==> config.mk <==
export PLATFORM = asap7
export DESIGN_NAME = pow3_receiver
export DESIGN_NICKNAME = d
export VERILOG_FILES = /design/src/rtl/axis_lab_pkg.sv /design/src/rtl/pow3_expect.sv /design/src/rtl/pow3_receiver.sv
export SDC_FILE = /design/constraint.sdc
export NUM_CORES = 1
export LEC_CHECK = 0
export ABC_AREA = 1
export BUFFER_PORTS_ARGS = -buffer_cell BUFx2_ASAP7_75t_R
export CAP_MARGIN = 30
export CORE_ASPECT_RATIO = 0.7
export CORE_MARGIN = 1
export CORE_UTILIZATION = 26
export CORNER = TC
export CTS_BUF_LIST = BUFx8_ASAP7_75t_R
export DETAILED_ROUTE_END_ITERATION = 16
export PLACE_DENSITY_LB_ADDON = 0.15
export SLEW_MARGIN = 40
export SYNTH_ARGS = -nofsm -noshare
export SYNTH_HDL_FRONTEND = slang
export SYNTH_SLANG_ARGS = --single-unit
==> constraint.sdc <==
# times in ps, capacitances in fF
create_clock -name s00_axis_aclk -period 370 [get_ports s00_axis_aclk]
set_input_delay 74 -clock s00_axis_aclk [delete_from_list [all_inputs] [get_ports s00_axis_aclk]]
set_output_delay 74 -clock s00_axis_aclk [all_outputs]
set_load 0.5 [all_outputs]
==> src/rtl/axis_lab_pkg.sv <==
// Shared definitions for the AXI-Stream lab blocks: receiver state encoding,
// default widths and the power-sequence multiplier.
package axis_lab_pkg;

  typedef enum logic [1:0] {
    IDLE = 2'd0,
    RUN  = 2'd1,
    HALT = 2'd2
  } rx_state_t;

  localparam int AXIS_DATA_SIZE   = 32;
  localparam int AXIS_COUNT_WIDTH = 16;
  localparam int POW_BASE         = 3;

endpackage

==> src/rtl/pow3_expect.sv <==
// Expected-value tracker for the power-of-3 stream: holds the next expected
// word, flags a mismatch combinationally and advances/resyncs on each beat.
module pow3_expect
  import axis_lab_pkg::*;
#(
  parameter int DATA_SIZE   = AXIS_DATA_SIZE,
  parameter int EXPECT_INIT = 3
)(
  input  logic                 clk,
  input  logic                 rstn,
  input  logic                 load_init,
  input  logic                 advance,
  input  logic [DATA_SIZE-1:0] data_in,
  output logic                 mismatch
);

  localparam logic [DATA_SIZE-1:0] INIT_V = DATA_SIZE'(EXPECT_INIT);
  localparam logic [DATA_SIZE-1:0] MULT_V = DATA_SIZE'(POW_BASE);

  logic [DATA_SIZE-1:0] r_expect;

  assign mismatch = (data_in != r_expect);

  // On a match data_in equals r_expect, so data_in*3 covers both the normal
  // advance and the resync after a corrupted beat.
  always_ff @(posedge clk) begin
    if (!rstn || load_init) begin
      r_expect <= INIT_V;
    end else if (advance) begin
      r_expect <= data_in * MULT_V;
    end
  end

endmodule

==> src/rtl/pow3_receiver.sv <==
// AXI4-Stream sink that checks the power-of-3 sequence and keeps status counters.
// Optional macro READY_THROTTLE_EN drops tready one cycle in every THROTTLE_PERIOD.
module pow3_receiver
  import axis_lab_pkg::*;
#(
  parameter int DATA_SIZE       = AXIS_DATA_SIZE,
  parameter int COUNT_WIDTH     = AXIS_COUNT_WIDTH,
  parameter int EXPECT_INIT     = 3,
  parameter int HALT_ON_ERROR   = 0,
  parameter int THROTTLE_PERIOD = 4
)(
  input  logic                     s00_axis_aclk,
  input  logic                     s00_axis_aresetn,
  input  logic                     s00_axis_enable,
  input  logic                     clear,
  input  logic [DATA_SIZE-1:0]     s00_axis_tdata,
  input  logic [DATA_SIZE/8-1:0]   s00_axis_tstrb,
  input  logic                     s00_axis_tvalid,
  input  logic                     s00_axis_tlast,
  output logic                     s00_axis_tready,
  output logic [COUNT_WIDTH-1:0]   beat_count,
  output logic [COUNT_WIDTH-1:0]   frame_count,
  output logic [COUNT_WIDTH-1:0]   error_count,
  output logic                     error_flag,
  output logic [DATA_SIZE-1:0]     last_data,
  output logic [DATA_SIZE/8-1:0]   last_strb
);

  if ((DATA_SIZE % 8) != 0 || DATA_SIZE < 8) begin : g_bad_width
    $error("DATA_SIZE must be a non-zero multiple of 8");
  end
  if (THROTTLE_PERIOD < 1) begin : g_bad_period
    $error("THROTTLE_PERIOD must be at least 1");
  end

  function automatic logic [COUNT_WIDTH-1:0] sat_inc(input logic [COUNT_WIDTH-1:0] v);
    return (&v) ? v : v + COUNT_WIDTH'(1);
  endfunction

  rx_state_t                r_state;
  rx_state_t                w_state_next;
  logic                     r_tready;
  logic                     w_thr_ok;
  logic                     w_mismatch;
  logic                     w_beat;
  logic [COUNT_WIDTH-1:0]   r_beat;
  logic [COUNT_WIDTH-1:0]   r_frame;
  logic [COUNT_WIDTH-1:0]   r_err;
  logic                     r_flag;
  logic [DATA_SIZE-1:0]     r_last_data;
  logic [DATA_SIZE/8-1:0]   r_last_strb;

  // tready is only ever high in RUN, so it alone qualifies a handshake; clear wins.
  assign w_beat = s00_axis_tvalid && r_tready && !clear;

  pow3_expect #(
    .DATA_SIZE   (DATA_SIZE),
    .EXPECT_INIT (EXPECT_INIT)
  ) u_expect (
    .clk       (s00_axis_aclk),
    .rstn      (s00_axis_aresetn),
    .load_init (clear),
    .advance   (w_beat),
    .data_in   (s00_axis_tdata),
    .mismatch  (w_mismatch)
  );

  always_comb begin
    w_state_next = r_state;
    case (r_state)
      IDLE: if (s00_axis_enable) w_state_next = RUN;
      RUN: begin
        if (HALT_ON_ERROR != 0 && w_beat && w_mismatch) w_state_next = HALT;
        else if (!s00_axis_enable)                      w_state_next = IDLE;
      end
      HALT:    w_state_next = HALT;
      default: w_state_next = IDLE;
    endcase
    if (clear && r_state == HALT) w_state_next = IDLE;
  end

  always_ff @(posedge s00_axis_aclk) begin
    if (!s00_axis_aresetn) r_state <= IDLE;
    else                   r_state <= w_state_next;
  end

`ifdef READY_THROTTLE_EN
  localparam int TW = (THROTTLE_PERIOD > 1) ? $clog2(THROTTLE_PERIOD) : 1;
  localparam logic [TW-1:0] THR_LAST = TW'(THROTTLE_PERIOD - 1);

  logic [TW-1:0] r_thr;
  logic [TW-1:0] w_thr_next;

  // Phase counter restarts whenever RUN is (re)entered; the last phase is the gap.
  always_comb begin
    w_thr_next = '0;
    if (w_state_next == RUN && r_state == RUN)
      w_thr_next = (r_thr == THR_LAST) ? '0 : r_thr + TW'(1);
  end

  assign w_thr_ok = (w_thr_next != THR_LAST);

  always_ff @(posedge s00_axis_aclk) begin
    if (!s00_axis_aresetn) r_thr <= '0;
    else                   r_thr <= w_thr_next;
  end
`else
  assign w_thr_ok = 1'b1;
`endif

  always_ff @(posedge s00_axis_aclk) begin
    if (!s00_axis_aresetn) r_tready <= 1'b0;
    else                   r_tready <= (w_state_next == RUN) && w_thr_ok;
  end

  always_ff @(posedge s00_axis_aclk) begin
    if (!s00_axis_aresetn || clear) begin
      r_beat  <= '0;
      r_frame <= '0;
      r_err   <= '0;
      r_flag  <= 1'b0;
    end else if (w_beat) begin
      r_beat <= sat_inc(r_beat);
      if (s00_axis_tlast) r_frame <= sat_inc(r_frame);
      if (w_mismatch) begin
        r_err  <= sat_inc(r_err);
        r_flag <= 1'b1;
      end
    end
  end

  always_ff @(posedge s00_axis_aclk) begin
    if (!s00_axis_aresetn) begin
      r_last_data <= '0;
      r_last_strb <= '0;
    end else if (w_beat) begin
      r_last_data <= s00_axis_tdata;
      r_last_strb <= s00_axis_tstrb;
    end
  end

  assign s00_axis_tready = r_tready;
  assign beat_count      = r_beat;
  assign frame_count     = r_frame;
  assign error_count     = r_err;
  assign error_flag      = r_flag;
  assign last_data       = r_last_data;
  assign last_strb       = r_last_strb;

endmodule

==> flow_metrics.tcl <==
set metrics [dict create \
    cts_hold_buf 0 \
    cts_tree "done" \
    crit_fanout 11 \
    period_needed_ps 333 \
    cts-root-buf "BUFx8" \
    hold_viol_final 0 \
    synthFlopType "DFFHQNx1" \
    fmax_mhz 3000 \
    total_power_uw 971 \
    netlist_top_cells_area "DFFHQNx1 27%, AOI21x1 10%, NAND2x1 8.2%, XOR2x2 7.9%, NOR2x1 7.4%" \
    synth_area_per_cell_um2 0.120 \
    path_clk_slew_ps 17 \
    avgViaCountPerCell 6.51 \
    wl_per_cell_um 2.25 \
    routed_wirelength_mm 3.15 \
    drt_iter0_markers 89 \
    worst-endpoint-arrival_ps 390 \
    fin_crit_sh_pct 90.0 \
    status "completed" \
    skew_ps 5.18 \
    grt_overflow 0 \
    grt_max_degree 59 \
    ctsResizeCount 0 \
    num_vias 9112 \
    gp_congestion 0.555 \
    startpoint_type "flip-flop" \
    dp_hpwl_mm 2.47 \
    ys_seq_area_share_pct 26.7 \
    ys_seq_elements 119 \
    crit_path_end_kind "flip-flop" \
    netlist_area_um2 130 \
    worstMarginPinSlew_ps 124 \
    grt_usage_pct 6.45 \
    postCtsSetupBuffers 0 \
    synth_top_area_share_pct 26.7 \
    placed_cells 1369 \
    drtPass1Iterations 2 \
    numPortBuffers 127 \
    multiInputGateArea_um2 83.2 \
    critPathMaxStageDelay_ps 64 \
    finalWorstSetupSlack_ps 37.2 \
    crit_path_frequent_cell "AND3x1" \
    grt_pass1_vias 8270 \
    slew_headroom_pct 61.3 \
    hp-class "input port to flip-flop" \
    fin_cells 1399 \
    syn_to_final_growth_pct 13.0 \
    io-pin-count 128 \
    use_m4_pct 2.56 \
    clock_sinks 119 \
    crit_chain "NOR2x1 > AND3x1 > AND3x1 > AND3x1 > AOI21x1 > AOI21x1 > AND2x2" \
    clk_path_buf_depth 2 \
    layout-drive-gt1-share_pct 36.5 \
    n_fill_cell 2348 \
    initial_core_util_pct 26.2 \
    m3_usage_pct 10.4 \
    grt.busiest_layer "M2" \
    synth_most_common_cell "INVx1" \
    slew_viol_final 0 \
    crit_type "flip-flop to flip-flop" \
    row_count 69 \
    register_area_um2 34.7 \
    chipWidth_um 28.7 \
    cp_top_family "simple AND/OR/NAND/NOR gates" \
    insertion_delay_ps 66 \
    power-per-cell-area_nw_per_um2 6600 \
    cp_data_required_time_ps 427 \
    vdd_drop_max_v 0.00282 \
    fin_nets 1257 \
    synthArstFlopShare_pct 0 \
    m2_usage_pct 17.3 \
    synth_commonest_cells "151 x INVx1, 122 x NAND2x1, 119 x DFFHQNx1, 117 x AOI21x1, 110 x NOR2x1" \
    rsz0062_at_grt "no" \
    numCtsBuffers 17 \
    ant_nets 0 \
    grt_pass1_wl_mm 4.74 \
    ys_warn_count 1 \
    syn_inst 1088 \
    syn-num-nets 1130 \
    die-area_um2 595 \
    yosysTopAreaCell "DFFHQNx1" \
    insertedDiodeCount 0 \
    tns_ps 0 \
    drcViolationCount 0 \
    critPathBufInv 0 \
    dp_slack_ps 12.2 \
    synth_cell_types 30 \
    placed_area_um2 143 \
    total_leakage_power_uw 0.128 \
    h-tree-depth 4 \
    dieHeight_um 20.7 \
    fp.coreArea_um2 497 \
    fin_area_um2 147 \
    max-cap-violations 0 \
    cp_slowest_cell "DFFHQNx1" \
    finalSetupViolCount 0 \
]
==> placed cells by master (no fill, tap or decap), types with 2 or more instances in the layout <==
| cell type | Yosys | final |
|---|---|---|
| AOI21x1 | 117 | 117 |
| NAND2x1 | 122 | 122 |
| INVx4 | 0 | 4 |
| AND2x2 | 24 | 24 |
| OR3x1 | 4 | 4 |
| AND3x1 | 19 | 19 |
| OR2x2 | 6 | 6 |
| OA21x2 | 82 | 82 |
| INVx3 | 1 | 3 |
| BUFx6f | 5 | 3 |
| INVx2 | 6 | 10 |
| AND4x1 | 2 | 2 |
| OAI21x1 | 71 | 71 |
| NAND3x1 | 6 | 6 |
| BUFx8 | 0 | 19 |
| NOR3x1 | 4 | 4 |
| NOR2x2 | 3 | 3 |
| INVx1 | 151 | 149 |
| BUFx2 | 23 | 127 |
| AO21x1 | 55 | 55 |
| XOR2x2 | 64 | 64 |
| XNOR2x2 | 56 | 56 |
| NAND2x2 | 5 | 5 |
| NOR2x1 | 110 | 110 |
| BUFx3 | 26 | 35 |
| DFFHQNx1 | 119 | 119 |
| INVx6 | 0 | 2 |
==> layer usage <==
layer | up-vias | wire [um]
M1 | 3678 | -
M5 | 2 | 97
M4 | 108 | 194
M7 | - | 0
M3 | 290 | 1280
M6 | 0 | 0
M2 | 5034 | 1580
==> worst paths after layout <==
| path | from | to | slack, ps | cells after the start |
|---|---|---|---|---|
| worst min register to register | r_state[1] | r_state[0] | 54 | 1 |
| worst min-delay path | s00_axis_enable | r_state[0] | 23 | 2 |
| worst max-delay path | frame_count[0] | frame_count[6] | 37 | 7 |
| worst max register to register | frame_count[0] | frame_count[6] | 37 | 7 |
==> sequential cells by signal, summed over array words and instances, names as in the netlist <==
name / flops
last_data: 32
u_expect.r_expect: 32
beat_count: 16
error_count: 16
frame_count: 16
last_strb: 4
r_state: 2
error_flag: 1
==> logic make-up (layout without fill, tap and decap cells) <==
kind of cell	after synthesis	in the layout	share of synthesized area, %
AOI/OAI and AO/OA	326	326	27.2
xor gates and xnor gates	120	120	14.8
and+or+nand+nor	308	308	22.0
DFF	119	119	26.7
buffers and inverters	215	353	9.38
==> stage by stage <==
step / hold WS (ps) / util [%]
final: 23.0 / 29.6
after global routing: 16.3 / 29.6
after CTS: 17.2 / 29.6
after detailed placement: 53.8 / 28.7
after global placement: 53.3 / 28.7
after floorplan: 52.9 / -
==> cell type report <==
cell class	count	area share, %
timing repair buffer	165	8.68
inverter	158	4.81
sequential	119	23.6
clock buffer	19	2.26
multi-input combinational	754	56.6
tap	173	3.43
clock inverter	11	0.635
==> power breakdown <==
part           total [uW]  internal [uW]  switching, uW  leakage (uW)
sequential            392            390           2.48        0.0261
clock                 359            187            172       0.00561
combinational         220           93.5            126        0.0960
No activity file was read; power rests on OpenSTA's default activity.
